==> src/rtl/uart_pkg.sv <==
`default_nettype none
// ---------------------------------------------------------------------------
// uart_pkg : shared types and baud table for the UART receiver | rev 1.0
// ---------------------------------------------------------------------------
package uart_pkg;

  typedef enum logic [2:0] {
    ST_IDLE   = 3'd0,
    ST_START  = 3'd1,
    ST_DATA   = 3'd2,
    ST_PARITY = 3'd3,
    ST_STOP   = 3'd4
  } rx_state_t;

  typedef struct packed {
    logic bit8;
    logic pen;
    logic ohel;
  } frame_cfg_t;

  typedef struct packed {
    logic       ferr;
    logic       perr;
    logic [7:0] data;
  } fifo_entry_t;

  // Selects 12..15 alias the fastest rate.
  function automatic int unsigned baud_rate(input logic [3:0] sel);
    case (sel)
      4'd0:    return 300;
      4'd1:    return 1200;
      4'd2:    return 2400;
      4'd3:    return 4800;
      4'd4:    return 9600;
      4'd5:    return 19200;
      4'd6:    return 38400;
      4'd7:    return 57600;
      4'd8:    return 115200;
      4'd9:    return 230400;
      4'd10:   return 460800;
      default: return 921600;
    endcase
  endfunction

  function automatic int unsigned baud_div(input int unsigned clk_hz, input logic [3:0] sel);
    return clk_hz / baud_rate(sel);
  endfunction

endpackage
`default_nettype wire

==> src/rtl/uart_rx_fifo_rx_fifo.sv <==
`default_nettype none
// ---------------------------------------------------------------------------
// rx_fifo : synchronous show-ahead FIFO of receive entries | rev 1.0
// ---------------------------------------------------------------------------
module rx_fifo
  import uart_pkg::*;
#(
  parameter int unsigned DEPTH = 16
) (
  input  logic                   clk,
  input  logic                   reset,
  input  logic                   i_push,
  input  fifo_entry_t            i_wdata,
  input  logic                   i_pop,
  output fifo_entry_t            o_rdata,
  output logic                   o_empty,
  output logic                   o_full,
  output logic [$clog2(DEPTH):0] o_count
);

  localparam int unsigned AW = $clog2(DEPTH);
  localparam int unsigned CW = AW + 1;

  fifo_entry_t   r_mem [DEPTH];
  logic [AW-1:0] r_wr_ptr;
  logic [AW-1:0] r_rd_ptr;
  logic [CW-1:0] r_count;
  logic          w_pop;
  logic          w_push;

  // A pop frees the slot a same-cycle push needs when full.
  assign w_pop  = i_pop && !o_empty;
  assign w_push = i_push && (!o_full || w_pop);

  always_ff @(posedge clk or posedge reset) begin
    if (reset) begin
      r_wr_ptr <= '0;
      r_rd_ptr <= '0;
      r_count  <= '0;
      for (int i = 0; i < int'(DEPTH); i++) r_mem[i] <= '0;
    end else begin
      if (w_push) begin
        r_mem[r_wr_ptr] <= i_wdata;
        r_wr_ptr        <= r_wr_ptr + 1'b1;
      end
      if (w_pop) r_rd_ptr <= r_rd_ptr + 1'b1;
      case ({w_push, w_pop})
        2'b10:   r_count <= r_count + 1'b1;
        2'b01:   r_count <= r_count - 1'b1;
        default: r_count <= r_count;
      endcase
    end
  end

  assign o_rdata = r_mem[r_rd_ptr];
  assign o_empty = (r_count == '0);
  assign o_full  = (r_count == CW'(DEPTH));
  assign o_count = r_count;

endmodule
`default_nettype wire

==> src/rtl/uart_rx_fifo.sv <==
`default_nettype none
// ---------------------------------------------------------------------------
// uart_rx_fifo : UART receiver with parity/stop checks and buffered output | rev 1.0
// ---------------------------------------------------------------------------
module uart_rx_fifo
  import uart_pkg::*;
#(
  parameter int unsigned CLK_HZ      = 100_000_000,
  parameter int unsigned DEPTH       = 16,
  parameter int unsigned SYNC_STAGES = 2
) (
  input  logic                   clk,
  input  logic                   reset,
  input  logic                   rx_in,
  input  logic [3:0]             baudm,
  input  logic                   bit8,
  input  logic                   pen,
  input  logic                   ohel,
  input  logic                   rd_en,
  input  logic                   clr_ovr,
  output logic [7:0]             rx_data,
  output logic                   rx_perr,
  output logic                   rx_ferr,
  output logic                   rx_valid,
  output logic                   rx_full,
  output logic [$clog2(DEPTH):0] rx_count,
  output logic                   overrun
);

  localparam int unsigned CNT_W = $clog2(CLK_HZ / 300 + 1);

  logic [SYNC_STAGES-1:0] r_sync;
  logic                   r_rx_prev;
  logic                   w_rx;
  rx_state_t              r_state;
  rx_state_t              w_state_nx;
  frame_cfg_t             r_cfg;
  logic [3:0]             r_baud;
  logic [CNT_W-1:0]       r_cnt;
  logic [2:0]             r_bit;
  logic [7:0]             r_data;
  logic                   r_perr;
  logic                   r_ovr;
  logic [CNT_W-1:0]       w_div_idle;
  logic [CNT_W-1:0]       w_div;
  logic                   w_expire;
  logic                   w_last_bit;
  logic                   w_load_half;
  logic                   w_load_div;
  logic                   w_sample_data;
  logic                   w_sample_par;
  logic                   w_push;
  logic                   w_drop;
  logic                   w_empty;
  logic                   w_full;
  fifo_entry_t            w_entry;
  fifo_entry_t            w_head;

  // Unrolls to a mux over elaboration-time constants, no divider.
  function automatic logic [CNT_W-1:0] div_of(input logic [3:0] sel);
    logic [CNT_W-1:0] d;
    d = '0;
    for (int k = 0; k < 16; k++)
      if (sel == 4'(k)) d = CNT_W'(baud_div(CLK_HZ, 4'(k)));
    return d;
  endfunction

  assign w_div_idle = div_of(baudm);
  assign w_div      = div_of(r_baud);
  assign w_rx       = r_sync[SYNC_STAGES-1];
  assign w_expire   = (r_cnt == '0);
  assign w_last_bit = (r_bit == (r_cfg.bit8 ? 3'd7 : 3'd6));

  always_ff @(posedge clk or posedge reset) begin
    if (reset) begin
      r_sync    <= '1;
      r_rx_prev <= 1'b1;
    end else begin
      r_sync    <= {r_sync[SYNC_STAGES-2:0], rx_in};
      r_rx_prev <= w_rx;
    end
  end

  always_ff @(posedge clk or posedge reset) begin
    if (reset) r_state <= ST_IDLE;
    else       r_state <= w_state_nx;
  end

  // Start needs a 1->0 edge, so a held-low break never retriggers.
  always_comb begin
    w_state_nx    = r_state;
    w_load_half   = 1'b0;
    w_load_div    = 1'b0;
    w_sample_data = 1'b0;
    w_sample_par  = 1'b0;
    w_push        = 1'b0;
    case (r_state)
      ST_IDLE: begin
        if (r_rx_prev && !w_rx) begin
          w_load_half = 1'b1;
          w_state_nx  = ST_START;
        end
      end
      ST_START: begin
        if (w_expire) begin
          if (w_rx) begin
            w_state_nx = ST_IDLE;
          end else begin
            w_load_div = 1'b1;
            w_state_nx = ST_DATA;
          end
        end
      end
      ST_DATA: begin
        if (w_expire) begin
          w_sample_data = 1'b1;
          w_load_div    = 1'b1;
          if (w_last_bit) w_state_nx = r_cfg.pen ? ST_PARITY : ST_STOP;
        end
      end
      ST_PARITY: begin
        if (w_expire) begin
          w_sample_par = 1'b1;
          w_load_div   = 1'b1;
          w_state_nx   = ST_STOP;
        end
      end
      ST_STOP: begin
        if (w_expire) begin
          w_push     = 1'b1;
          w_state_nx = ST_IDLE;
        end
      end
      default: w_state_nx = ST_IDLE;
    endcase
  end

  always_ff @(posedge clk or posedge reset) begin
    if (reset) begin
      r_cnt  <= '0;
      r_cfg  <= '0;
      r_baud <= '0;
      r_bit  <= '0;
      r_data <= '0;
      r_perr <= 1'b0;
    end else begin
      if (w_load_half)     r_cnt <= (w_div_idle >> 1) - 1'b1;
      else if (w_load_div) r_cnt <= w_div - 1'b1;
      else if (!w_expire)  r_cnt <= r_cnt - 1'b1;

      if (w_load_half) begin
        r_cfg  <= '{bit8: bit8, pen: pen, ohel: ohel};
        r_baud <= baudm;
        r_bit  <= '0;
        r_data <= '0;
        r_perr <= 1'b0;
      end
      if (w_sample_data) begin
        r_data[r_bit] <= w_rx;
        r_bit         <= r_bit + 1'b1;
      end
      if (w_sample_par) r_perr <= w_rx ^ (^r_data) ^ r_cfg.ohel;
    end
  end

  assign w_entry = '{ferr: ~w_rx, perr: r_perr, data: r_data};
  assign w_drop  = w_push && w_full && !rd_en;

  always_ff @(posedge clk or posedge reset) begin
    if (reset)        r_ovr <= 1'b0;
    else if (w_drop)  r_ovr <= 1'b1;
    else if (clr_ovr) r_ovr <= 1'b0;
  end

  rx_fifo #(.DEPTH(DEPTH)) u_fifo (
    .clk     (clk),
    .reset   (reset),
    .i_push  (w_push),
    .i_wdata (w_entry),
    .i_pop   (rd_en),
    .o_rdata (w_head),
    .o_empty (w_empty),
    .o_full  (w_full),
    .o_count (rx_count)
  );

  assign rx_data  = w_head.data;
  assign rx_perr  = w_head.perr;
  assign rx_ferr  = w_head.ferr;
  assign rx_valid = !w_empty;
  assign rx_full  = w_full;
  assign overrun  = r_ovr;

endmodule
`default_nettype wire
==> config.mk <==
export PLATFORM = ihp-sg13g2
export DESIGN_NAME = uart_rx_fifo
export DESIGN_NICKNAME = d
export VERILOG_FILES = /design/src/rtl/uart_pkg.sv /design/src/rtl/uart_rx_fifo_rx_fifo.sv /design/src/rtl/uart_rx_fifo.sv
export SDC_FILE = /design/constraint.sdc
export NUM_CORES = 1
export LEC_CHECK = 0
export BUFFER_PORTS_ARGS = -buffer_cell sg13g2_buf_4
export CELL_PAD_IN_SITES_DETAIL_PLACEMENT = 0
export CELL_PAD_IN_SITES_GLOBAL_PLACEMENT = 2
export CORE_UTILIZATION = 45
export DETAILED_ROUTE_END_ITERATION = 12
export PLACE_DENSITY = 0.92
export SYNTH_ARGS = -nofsm -noshare
export SYNTH_HDL_FRONTEND = slang
export SYNTH_SLANG_ARGS = --single-unit
==> constraint.sdc <==
create_clock -name clk -period 7.7 [get_ports clk]
set_input_delay 2.31 -clock clk [delete_from_list [all_inputs] [get_ports clk]]
set_output_delay 2.31 -clock clk [all_outputs]
set_load 0.03 [all_outputs]
== Word-level counts from Yosys, hierarchy flattened ==
Index checks and enable logic that the tools add are counted.
Word-level totals
  bits in registers: 218
  input bits: 12
  output and inout port bits: 18
  word-level logic and storage cells: 222
Cells by class
  $add $sub $neg: 8
  magnitude comparators: 5
  equality and inequality tests: 45
  muxes and demuxes: 72
  bitwise operators: 5
  reductions and logical operators: 24
Operators with widths (count)
  2-to-1 mux 19 bit: 35
  bitwise mux 160 bit: 1
  equality test 4 bit (second input constant): 16
  binary-select mux 10 bit (select 4 bit): 1
  demux 10 bit (select 4 bit): 1
  subtractor 19 x 1 -> 19 bit (second input constant): 2
  equality test 4 x 3 -> 1 bit (second input constant): 8
  2-to-1 mux 10 bit: 3
  2-to-1 mux 3 bit: 9
  zero test 19 bit: 1
  subtractor 18 x 1 -> 19 bit (second input constant): 1
  equality test 4 x 2 -> 1 bit (second input constant): 4
  2-to-1 mux 8 bit: 2
  case mux 3 bit (5 select lines): 1
  2-to-1 mux 1 bit: 14
  != test 2 bit (second input constant): 6
  >= comparator 5 bit (second input constant): 2
  NOT 4 -> 5 bit: 2
  case mux 5 bit (2 select lines): 1
  adder 4 x 1 -> 4 bit (second input constant): 2
  bitwise mux 8 bit: 1
  equality test 4 x 1 -> 1 bit (second input constant): 2
  zero test 4 bit: 2
  nonzero test 2 bit: 4
  27 further kinds: 38

== Logic depth before layout (Yosys ltp) ==
Gate-level depths: netlist of the first run.
  word-level depth: 20
  depth in mapped cells: 11
  mapped depth without buffers: 8

== By module ==
From an unflattened synthesis of the first run, not the netlist that was laid out.
Unflattened totals
  cells, all modules: 959
  area, all modules: 20792.3 um^2
Modules (own cells, without submodules)
  rx_fifo: instances 1, cells an instance 576, area an instance 15120.9 um^2, seq. area each 8475.1 um^2
  uart_rx_fifo: instances 1, cells an instance 383, area an instance 5671.4 um^2, seq. area each 2204.5 um^2

== Worst setup path before layout of the first run ==
OpenSTA, ideal clock, no wires.
  path type: input to register
  start point: input port baudm[0]
  end point: register r_cnt[17]
  library setup time: 0.138 ns
  arrival: 3.621 ns
  data required time: 7.562 ns
  setup slack: 3.941 ns
  stages: 11
  path buffers: 3
  cell sequence: buf_2 -> buf_2 -> nor4_1 -> a221oi_1 -> nand2b_1 -> a22oi_1 -> nand4_1 -> buf_4 -> nor4_2 -> nand2_2 -> a221oi_1
Between the ends
  cells in the longest elaborated chain, start to end: 19
  elaborated cells between the ends (all ways): 34
  classes of those cells: 1 x add/sub; 15 x eq/ne; 17 x mux; 1 x reduce/logical
Ends and longest elaborated chain
  start: declaration: RTL line uart_rx_fifo.sv:15  | input logic [3:0] baudm,
  zero test 4 bit: RTL line uart_rx_fifo.sv:64  | if (sel == 4'(k)) d = CNT_W'(baud_div(CLK_HZ, 4'(k)));
  2-to-1 mux 19 bit (15 in series): RTL line uart_rx_fifo.sv:64
  2-to-1 mux 19 bit *: RTL line uart_rx_fifo.sv:64
  subtractor 18 x 1 -> 19 bit *: RTL line uart_rx_fifo.sv:147  | if (w_load_half) r_cnt <= (w_div_idle >> 1) - 1'b1;
  2-to-1 mux 19 bit *: RTL line uart_rx_fifo.sv:147
  end signal: assignment: RTL line uart_rx_fifo.sv:147
  end signal: assignment: RTL line uart_rx_fifo.sv:148  | else if (w_load_div) r_cnt <= w_div - 1'b1;
  end signal: assignment: RTL line uart_rx_fifo.sv:149  | else if (!w_expire) r_cnt <= r_cnt - 1'b1;
  end: declaration: RTL line uart_rx_fifo.sv:39  | logic [CNT_W-1:0] r_cnt;
Every way passes the cells marked *; elsewhere a longest branch is shown, timed or not.
A chain may end at the register's enable or synchronous reset.

== Worst setup path in the final report of the first run ==
  start point: register u_fifo.r_rd_ptr[1]
  end point: output port rx_data[5]
Between the ends
  cells in the longest elaborated chain, start to end: 4
Ends and longest elaborated chain
  start: declaration: RTL line uart_rx_fifo_rx_fifo.sv:26  | logic [AW-1:0] r_rd_ptr;
  start signal: assignment: RTL line uart_rx_fifo_rx_fifo.sv:46  | if (w_pop) r_rd_ptr <= r_rd_ptr + 1'b1;
  NOT 4 -> 5 bit (implied by the code): RTL line uart_rx_fifo_rx_fifo.sv:55  | assign o_rdata = r_mem[r_rd_ptr];
  binary-select mux 10 bit (select 4 bit): RTL line uart_rx_fifo_rx_fifo.sv:55
  2-to-1 mux 10 bit (implied by the code) (2 in series): RTL line uart_rx_fifo_rx_fifo.sv:55
  end: declaration: RTL line uart_rx_fifo.sv:21  | output logic [7:0] rx_data,
No other way between the ends. The select of a mux whose other input is x is not followed.

==> results of run 1 <==
## Yosys cell counts (all sizes together)
library cell,n
a21o,10
a21oi,42
a221oi,7
a22oi,10
and2,11
and3,1
and4,1
buf,86
dfrbpq,218
inv,25
mux2,171
mux4,50
nand2,46
nand2b,20
nand3,13
nand3b,4
nand4,9
nor2,49
nor2b,16
nor3,23
nor4,15
o21ai,31
or2,10
or3,5
xnor2,27
xor2,10
## power groups by stage
stage / Combinational (mW) / Clock [mW] / Sequential, mW
after CTS: 0.749 / 0.919 / 1.73
final: 0.750 / 0.912 / 1.73
after global placement: 0.749 / 0 / 1.74
after floorplan: 0.637 / 0 / 1.74
after detailed placement: 0.749 / 0 / 1.75
after global routing: 0.803 / 0.960 / 1.74
## state kept, by name, summed over array words and instances, names as in the netlist
register and cells:
overrun 1, r_baud 4, r_bit 3, r_cfg 3
r_cnt 19, r_data 8, r_perr 1, r_rx_prev 1
r_state 3, r_sync 2, u_fifo.o_count 5, u_fifo.r_mem 160
u_fifo.r_rd_ptr 4, u_fifo.r_wr_ptr 4
## area by class of cell
type / count / area, um^2 / share of cell area (%)
flip-flops and latches: 218 / 10700 / 48.4
multi-input cells: 581 / 8540 / 38.7
clock buffers: 34 / 1430 / 6.49
inverters: 25 / 136 / 0.617
repair buffers: 147 / 1280 / 5.79
## cell families (layout without fill, tap and decap cells)
family          Yosys count  in the layout  synth area share (%)
simple gates            223            223                  9.93
buf+inv                 111            206                  4.51
compound gates          100            100                  4.96
mux                     221            221                  24.9
xor+xnor                 37             37                  2.67
flops                   218            218                  53.1
## worst max-delay path, delay by kind of cell, from the launching register on
kind / cells / cell delay [ns]
DFF: 1 / 0.31
buffers and inverters: 4 / 0.95
muxes: 2 / 0.42
## how the worst min path moves through the flow
stage | start | endpoint | cells after the start
5_1_grt | r_sync[0] | r_sync[1] | 0
2_1_floorplan | r_sync[0] | r_sync[1] | 0
4_1_cts | r_sync[0] | r_sync[1] | 0
3_5_place_dp | r_sync[0] | r_sync[1] | 0
3_3_place_gp | r_sync[0] | r_sync[1] | 0
6_report | r_sync[0] | r_sync[1] | 0
## metrics by stage
step	util (%)	cells
after floorplan	-	910
after global placement	47.0	971
after detailed placement	47.0	971
after CTS	50.3	1005
after global routing	50.3	1005
final	50.3	1005
## per-layer routing
layer   vias up  share of wire, %
Metal1     3661                 -
Metal5        -                 0
Metal4        0               2.7
Metal3      100                46
Metal2     3259                51
==> metrics.md, run 1 <==
| Metric | Value |
|---|---|
| Critical Path Start | u_fifo.r_rd_ptr[1] |
| DRT Metal2 WL | 17300 um |
| Number of global-route vias before repair | 7719 |
| Syn Area/Cell | 22.1 um^2 |
| Cell count after synthesis | 910 |
| Most used cell, CP | buf_1 |
| Synth Net Count | 922 |
| R2R depth | 9 |
| Die area | 60800 um^2 |
| Post-route cell area | 22100 um^2 |
| Routed length on Metal4 | 894 um |
| Setup CP Type | reg2out |
| R2R Path End | r_cnt[17] |
| Pins over their fanout limit | 0 |
| CP Capture Type | output pin |
| Dpl cell area | 20600 um^2 |
| Number of iterations in the first detailed-routing pass | 4 |
| Final setup viols | 0 |
| RePlAce Congestion | 0.488 |
| GRT Total Usage | 7.32% |
| Num CTS Buffers | 33 |
| Setup TNS | 0 ns |
| Max_slew headroom | 81.7% |
| P_leak | 1510 nW |
| Outcome | completed |
| Slew at the pin with the worst max-slew slack | 0.459 ns |
| Initial antenna violation count | 0 |
| Chip Width | 247 um |
| CP max FO | 8 |
| Post-CTS sizing | 0 |
| Routed WL per cell | 33.6 um |
| Htree depth | 2 |
| GRT Metal2 Usage | 17.6% |
| Initial Util | 45.8% |
| Clock share of power | 26.9% |
| First-pass GRT wire length | 53200 um |
| Register area share after synthesis | 53.1% |
| Final Max Slew Viols | 0 |
| CTS Hold Bufs | 0 |
| Rows | 55 |
| Type of origin of the critical path | flip-flop |
| Global-route Metal4 utilization | 0.0858% |
| Worst Setup EP | rx_data[5] |
| Internal | 2.69 mW |
| Die H | 247 um |
| Worst R2R Start | r_state[2] |
| WL final | 33700 um |
| Critical-path cell list | buf_1 -> buf_1 -> buf_1 -> mux4_1 -> mux4_1 -> buf_4 |
| Final Hold Viols | 0 |
| Residual DRC count | 0 |
| Grt ovf | 0 |
| Arrival @ worst endpoint | 1.98 ns |
| Vias post-DR | 7020 |
| Critical Path RT | 5.39 ns |
| Clk sinks | 218 |
| Metal3 Wirelength | 15600 um |
| TritonCTS clock tree | built |
| Fin Hold WS | 0.199 ns |
| Total power | 3.39 mW |
| Sw Pwr | 0.703 mW |
| Setup ws final | 3.41 ns |
| Min Clock Period, post-route | 4.29 ns |
| Clk_skew | 0.00967 ns |
| Top post-synthesis cells by area | dfrbpq_1 (53%), mux2_1 (15%), mux4_1 (9.5%) |
| Largest net degree at the start of global routing | 9 |
| CTS max path bufs | 3 |
| Peak supply drop | 3.02 mV |
| Flop pwr share | 51.0% |
| CP max stage delay | 0.31 ns |
| Switching share of power | 20.7% |
| Detailed placement HPWL | 25100 um |
| Vias per cell | 6.99 |
| Layout area overhead | 9.64% |
| Commonest non-fill, non-tap cell in the layout | dfrbpq_1 |
| Yosys warns | 1 |
| Post-route ant nets | 0 |
| Setup WS pre-CTS | 3.47 ns |
| Root buffer cell | buf_8 |
| Cell area after synthesis | 20100 um^2 |
| GRT Max-Usage Layer | Metal2 |
| DRT iter0 DRCs | 373 |
| Final worst path period share | 55.7% |
| Nets@finish | 1018 |
| Max-cap violations | 0 |
| Comb pwr share | 22.1% |
| Tap cells | 0 |
| Clock latency on the worst-skew pair | 0.31 ns |
| RSZ-0062 raised after global routing | false |
| Port Buffer Count | 29 |
| Post-CTS Setup Repair Bufs | 0 |
| Metal3 Usage GRT | 12.1% |
| Total core area | 43900 um^2 |
| Share of layout cells above drive strength 1 | 7.26% |
| Power density over cell area | 154 nW/um^2 |
| Fmax | 233 MHz |
| IO Pins | 30 |
| Clock-pin slew on the worst setup and hold paths | 0.03 ns |
| Antenna cell count | 0 |
| Post-synth cell types | 34 |
| Worst hold path type | reg2reg |
| Most frequent cells in the layout | dfrbpq_1 (218), mux2_1 (171), buf_1 (118), mux4_1 (50), nor2_1 (47) |
| Flop2flop setup slack | 5.38 ns |
| Cell taking the most area after synthesis | dfrbpq_1 |
| Post-synthesis register bit count | 218 |
| Worst path slowest cell | dfrbpq_1 |
| Fill cells | 2348 |
| Synth top area share | 53.1% |
(Power assumes the default switching activity.)
==> inputs of run 2 (changes only) <==
==> constraint.sdc (replaced) <==
create_clock -name clk -period 4.11 [get_ports clk]
set_input_delay 1.233 -clock clk [delete_from_list [all_inputs] [get_ports clk]]
set_output_delay 1.233 -clock clk [all_outputs]
set_load 0.03 [all_outputs]
==> metrics.md, run 2 (synthesis results as in run 1) <==
| Metric | Value |
|---|---|
| Die area | 60800 um^2 (unchanged) |
| Initial antenna violation count | 0 (unchanged) |
| Clock latency on the worst-skew pair | 0.30 ns (about the same) |
| Sw Pwr | 1.32 mW (+87%) |
| Min Clock Period, post-route | 3.11 ns |
| DRT iter0 DRCs | 235 (-37%) |
| Most frequent cells in the layout | dfrbpq_1 (218), mux2_1 (171), buf_1 (117), mux4_1 (50), nor2_1 (47) |
| Setup TNS | 0 ns (unchanged) |
| Max-cap violations | 0 (unchanged) |
| Total core area | 43900 um^2 (unchanged) |
| Root buffer cell | buf_8 |
| Layout area overhead | 9.61% (about the same) |
| WL final | 33800 um (+0.20%) |
| Nets@finish | 1017 (-0.098%) |
| Power density over cell area | 288 nW/um^2 (+87%) |
| CTS Hold Bufs | 0 (unchanged) |
| Post-route cell area | 22100 um^2 (about the same) |
| Critical Path RT | 2.88 ns (-2.51 ns) |
| Dpl cell area | 20600 um^2 (about the same) |
| Number of iterations in the first detailed-routing pass | 4 (unchanged) |
| CP max stage delay | 0.37 ns (+0.06 ns) |
| Final Hold Viols | 0 (unchanged) |
| Routed WL per cell | 33.7 um (+0.30%) |
| Detailed placement HPWL | 25000 um (-0.67%) |
| Flop pwr share | 51.3% (+0.3 points) |
| Max_slew headroom | 81.0% (-0.70 points) |
| Share of layout cells above drive strength 1 | 7.37% (+0.11 points) |
| Num CTS Buffers | 33 (unchanged) |
| Setup CP Type | reg2out |
| Post-route ant nets | 0 (unchanged) |
| Metal3 Usage GRT | 12.2% (+0.028 points) |
| First-pass GRT wire length | 52700 um (-0.92%) |
| Arrival @ worst endpoint | 1.88 ns (-0.10 ns) |
| Slew at the pin with the worst max-slew slack | 0.477 ns (+0.0175 ns) |
| Worst hold path type | reg2reg |
| Initial Util | 45.8% (unchanged) |
| P_leak | 1510 nW (+0.15%) |
| Total power | 6.36 mW (+87%) |
| Die H | 247 um (unchanged) |
| Crit path max-delay family | buffers and inverters |
| Clk_skew | 0.00531 ns (-0.00436 ns) |
| Comb pwr share | 21.9% (-0.2 points) |
| Largest Register | u_fifo.r_mem |
| Clock share of power | 26.7% (-0.2 points) |
| Internal | 5.04 mW (+87%) |
| Number of global-route vias before repair | 7756 (+0.48%) |
| Final worst path period share | 75.7% |
| Fill cells | 2327 (-0.89%) |
| Rows | 55 (unchanged) |
| Max FFs per register | 160 (unchanged) |
| Port Buffer Count | 29 (unchanged) |
| Switching share of power | 20.7% (about the same) |
| Worst path slowest cell | dfrbpq_1 |
| Outcome | completed |
| IO Pins | 30 (unchanged) |
| Post-CTS Setup Repair Bufs | 0 (unchanged) |
| Vias post-DR | 7040 (+0.28%) |
| Final Max Slew Viols | 0 (unchanged) |
| CTS max path bufs | 3 (unchanged) |
| GRT Total Usage | 7.26% (-0.068 points) |
| GRT Metal2 Usage | 17.4% (-0.26 points) |
| Commonest non-fill, non-tap cell in the layout | dfrbpq_1 |
| Antenna cell count | 0 (unchanged) |
| Critical-path cell list | buf_1 -> buf_1 -> mux4_1 -> mux4_1 -> buf_4 |
| GRT Max-Usage Layer | Metal2 |
| Htree depth | 2 (unchanged) |
| Largest net degree at the start of global routing | 9 (unchanged) |
| WP buf/inv | 3 (-1) |
| CP max FO | 8 (unchanged) |
| Fmax | 321 MHz |
| Type of origin of the critical path | flip-flop |
| Clock-pin slew on the worst setup and hold paths | 0.03 ns (about the same) |
| Global-route Metal4 utilization | 0% (-0.086 points) |
| CP Capture Type | output pin |
| Vias per cell | 7.01 (+0.38%) |
| Post-CTS sizing | 0 (unchanged) |
| RSZ-0062 raised after global routing | false |
| TritonCTS clock tree | built |
| Peak supply drop | 5.09 mV (+69%) |
| Pins over their fanout limit | 0 (unchanged) |
| Clk sinks | 218 (unchanged) |
| RePlAce Congestion | 0.485 (-0.55%) |
| Grt ovf | 0 (unchanged) |
| Chip Width | 247 um (unchanged) |
| Tap cells | 0 (unchanged) |
| Residual DRC count | 0 (unchanged) |
| Top flop regs | u_fifo.r_mem x160, r_cnt x19, r_data x8 |
| Final setup viols | 0 (unchanged) |
==> run 2: cell count changes in the layout (fill, tap and decap cells not counted) <==
cell / previous run / this run
inv_2: 0 / 1
inv_1: 25 / 24
buf_1: 118 / 117
==> run 2: cell type report <==
type / count / area (um^2) / area share (%)
clock buffers: 34 / 1430 / 6.50
multi-input cells: 581 / 8540 / 38.7
flip-flops and latches: 218 / 10700 / 48.4
inverters: 25 / 138 / 0.625
repair buffers: 146 / 1270 / 5.76
==> run 2: metal layers <==
metal	wire, um	share of wire (%)	vias up
Metal5	0	0	-
Metal3	15600	46	69
Metal2	17500	52	3319
Metal4	601	1.8	0
Metal1	-	-	3652
==> run 2: stage by stage <==
step                      util, %  setup WS [ns]  instances  hold slack [ns]
after detailed placement     47.0           1.01        970            0.188
after CTS                    50.3          0.971       1004            0.196
after global placement       47.0           1.02        970            0.185
final                        50.3          0.999       1004            0.194
after floorplan                 -          0.798        910            0.184
after global routing         50.3          0.853       1004            0.198
==> run 2: path summary, 6_finish.rpt <==
path / start / end / slack, ns / depth (start not counted)
min in group asynchronous: reset / u_fifo.r_mem[47] / 1.37 / 3
worst min-delay path: r_sync[0] / r_sync[1] / 0.19 / 0
max in group asynchronous: reset / u_fifo.r_mem[112] / 1.99 / 6
worst max register to register: r_state[2] / r_cnt[17] / 1.59 / 10
worst max-delay path: u_fifo.r_rd_ptr[1] / rx_data[2] / 1.0 / 5
worst min register to register: r_sync[0] / r_sync[1] / 0.19 / 0
==> run 2: power groups by stage <==
stage | registers, mW | logic, mW | clock network, mW
after floorplan | 3.23 | 1.19 | 0
after global placement | 3.29 | 1.39 | 0
after detailed placement | 3.29 | 1.39 | 0
after CTS | 3.26 | 1.39 | 1.72
after global routing | 3.29 | 1.48 | 1.79
final | 3.26 | 1.39 | 1.70
==> run 2: worst register-to-register path, stage by stage, from the launching register on <==
cell,delay [ns]
dfrbpq_1,0.25
nor4_2,0.28
and2_1,0.24
buf_1,0.18
buf_1,0.17
mux2_1,0.19
a21oi_1,0.11
nand4_1,0.42
nor4_2,0.30
nand2_2,0.10
a221oi_1,0.14
==> inputs of run 3 (changes only) <==
--- a/config.mk
+++ b/config.mk
@@ -8,9 +8,9 @@
 export BUFFER_PORTS_ARGS = -buffer_cell sg13g2_buf_4
 export CELL_PAD_IN_SITES_DETAIL_PLACEMENT = 0
 export CELL_PAD_IN_SITES_GLOBAL_PLACEMENT = 2
-export CORE_UTILIZATION = 45
+export CORE_UTILIZATION = 41
 export DETAILED_ROUTE_END_ITERATION = 12
-export PLACE_DENSITY = 0.92
+export PLACE_DENSITY = 0.89
 export SYNTH_ARGS = -nofsm -noshare
 export SYNTH_HDL_FRONTEND = slang
 export SYNTH_SLANG_ARGS = --single-unit
==> constraint.sdc (replaced) <==
create_clock -name clk -period 2.72 [get_ports clk]
set_input_delay 0.816 -clock clk [delete_from_list [all_inputs] [get_ports clk]]
set_output_delay 0.816 -clock clk [all_outputs]
set_load 0.03 [all_outputs]
==> metrics.md, run 3 (synthesis results as in run 1) <==
| Metric | Value |
|---|---|
| Metal3 Wirelength | 16700 um (+6.8%) |
| Setup ws final | 0.269 ns (-0.730 ns) |
| Clock-pin slew on the worst setup and hold paths | 0.03 ns (about the same) |
| Critical-path cell list | buf_8 -> buf_1 -> mux4_1 -> mux4_1 -> buf_4 |
| CP Capture Type | output pin |
| Pins over their fanout limit | 0 (unchanged) |
| Residual DRC count | 0 (unchanged) |
| Worst Setup EP | rx_data[6] |
| Final Max Slew Viols | 0 (unchanged) |
| CTS Hold Bufs | 0 (unchanged) |
| Critical Path Start | u_fifo.r_rd_ptr[0] |
| R2R depth | 9 (-1) |
| First-pass GRT wire length | 55500 um (+5.3%) |
| Flop2flop setup slack | 0.46 ns (-1.13 ns) |
| Final Hold Viols | 0 (unchanged) |
| Post-CTS sizing | 0 (unchanged) |
| CP max FO | 8 (unchanged) |
| Most used cell, CP | mux4_1 |
| Worst R2R Start | r_state[2] |
| Setup CP Type | reg2out |
| GRT Total Usage | 7.16% (-0.093 points) |
| Layout area overhead | 10.4% |
| Routed WL per cell | 34.8 um (+3.3%) |
| IO Pins | 30 (unchanged) |
| WL final | 35300 um (+4.6%) |
| Final worst path period share | 90.1% |
| Setup WS pre-CTS | 0.212 ns (-0.798 ns) |
| Min Clock Period, post-route | 2.45 ns |
| RSZ-0062 raised after global routing | false |
| Max_slew headroom | 85.6% (+4.7 points) |
| Worst hold path type | reg2reg |
| Tap cells | 0 (unchanged) |
| Num CTS Buffers | 33 (unchanged) |
| P_leak | 1790 nW (+18%) |
| Post-CTS Setup Repair Bufs | 0 (unchanged) |
| Die area | 65800 um^2 (+8.3%) |
| Fill cells | 2688 (+16%) |
| TritonCTS clock tree | built |
| Routed length on Metal4 | 652 um (+8.5%) |
| Max FFs per register | 160 (unchanged) |
| Hold Startpoint | r_sync[0] |
| Clk sinks | 218 (unchanged) |
| Uppermost layer routed | Metal4 |
| Top flop regs | u_fifo.r_mem x160, r_cnt x19, r_data x8 |
| Most frequent cells in the layout | dfrbpq_1 (218), mux2_1 (171), buf_1 (109), mux4_1 (50), nor2_1 (47) |
| Share of layout cells above drive strength 1 | 9.34% (+2.0 points) |
| Final setup viols | 0 (unchanged) |
| Post-route ant nets | 0 (unchanged) |
| Nets@finish | 1030 (+1.3%) |
| Htree depth | 2 (unchanged) |
| Total power | 9.67 mW (+52%) |
| CP max stage delay | 0.33 ns (-0.04 ns) |
| Worst path slowest cell | mux4_1 |
| Max-cap violations | 0 (unchanged) |
| Number of global-route vias before repair | 7784 (+0.36%) |
| DRT Metal2 WL | 18000 um (+2.5%) |
| Arrival @ worst endpoint | 1.63 ns (-0.25 ns) |
| Largest Register | u_fifo.r_mem |
| Vias post-DR | 7161 (+1.7%) |
| Crit path max-delay family | multiplexers |
| Slew at the pin with the worst max-slew slack | 0.360 ns (-0.117 ns) |
| Power density over cell area | 435 nW/um^2 (+51%) |
| Type of origin of the critical path | flip-flop |
| RePlAce Congestion | 0.480 (-0.97%) |
| Number of iterations in the first detailed-routing pass | 4 (unchanged) |
| Initial Util | 41.5% (-4.4 points) |
| Antenna cell count | 0 (unchanged) |
| Vias per cell | 7.04 (+0.42%) |
| Die H | 257 um (+4.1%) |
| Outcome | completed |
| DRT iter0 DRCs | 350 (+49%) |
| Clock latency on the worst-skew pair | 0.30 ns (about the same) |
| Port Buffer Count | 29 (unchanged) |
| Total core area | 48500 um^2 (+10%) |
| Clk_skew | 0.00527 ns (-0.0000342 ns) |
| Fin Hold WS | 0.198 ns (+0.00449 ns) |
| Largest net degree at the start of global routing | 9 (unchanged) |
| Peak supply drop | 4.42 mV (-13%) |
| WP buf/inv | 3 (unchanged) |
| Chip Width | 257 um (+4.1%) |
| Commonest non-fill, non-tap cell in the layout | dfrbpq_1 |
| Finished Core Util | 45.8% (-4.4 points) |
| Area taken by multi-input logic gates | 8540 um^2 (unchanged) |
| Initial antenna violation count | 0 (unchanged) |
| Setup TNS | 0 ns (unchanged) |
| Stages on the worst setup path | 5 (unchanged) |
| Detailed placement HPWL | 26100 um (+4.3%) |
| CTS max path bufs | 3 (unchanged) |
| Fmax | 408 MHz |
| FF/Latch Area | 10700 um^2 (unchanged) |
| R2R Path End | r_cnt[17] |
| Root buffer cell | buf_8 |
| Rows | 58 (+5.5%) |
| Grt ovf | 0 (unchanged) |
| Critical Path RT | 1.90 ns (-0.98 ns) |
==> run 3: cell count changes in the layout (fill, tap and decap cells not counted) <==
| cell | delta |
|---|---|
| buf_8 | +1 |
| buf_4 | +2 |
| buf_1 | -8 |
| inv_2 | -1 |
| buf_2 | +18 |
| inv_4 | +1 |
==> run 3: layout make-up <==
cell class / count / area share [%]
Clock buffer: 34 / 6.45
Inverter: 25 / 0.637
Multi-Input combinational cell: 581 / 38.4
Sequential cell: 218 / 48.0
Timing Repair Buffer: 159 / 6.42
==> run 3: report_power, final <==
part           switching (mW)  internal, mW
Combinational           0.903          1.25
Sequential              0.222          4.71
Clock                   0.903          1.67
Total                    2.03          7.64
==> run 3: how the worst min path moves through the flow <==
stage / cells past startpoint / slack (ns) / endpoint
6_report: 0 / 0.20 / r_sync[1]
5_1_grt: 0 / 0.20 / r_sync[1]
4_1_cts: 0 / 0.20 / r_sync[1]
3_5_place_dp: 0 / 0.19 / r_sync[1]
3_3_place_gp: 0 / 0.19 / r_sync[1]
2_1_floorplan: 0 / 0.18 / r_sync[1]
==> run 3: per-stage QoR <==
stage                     std cells  area [um^2]
after detailed placement        983        20800
after global placement          983        20800
after floorplan                 910        20100
after global routing           1017        22200
after CTS                      1017        22200
final                          1017        22200
==> run 3: layer usage <==
metal   GRT usage (%)  vias up
Metal4         0.0460        0
Metal5              0        -
Metal3           12.1      104
Metal2           16.9     3384
Metal1              -     3673
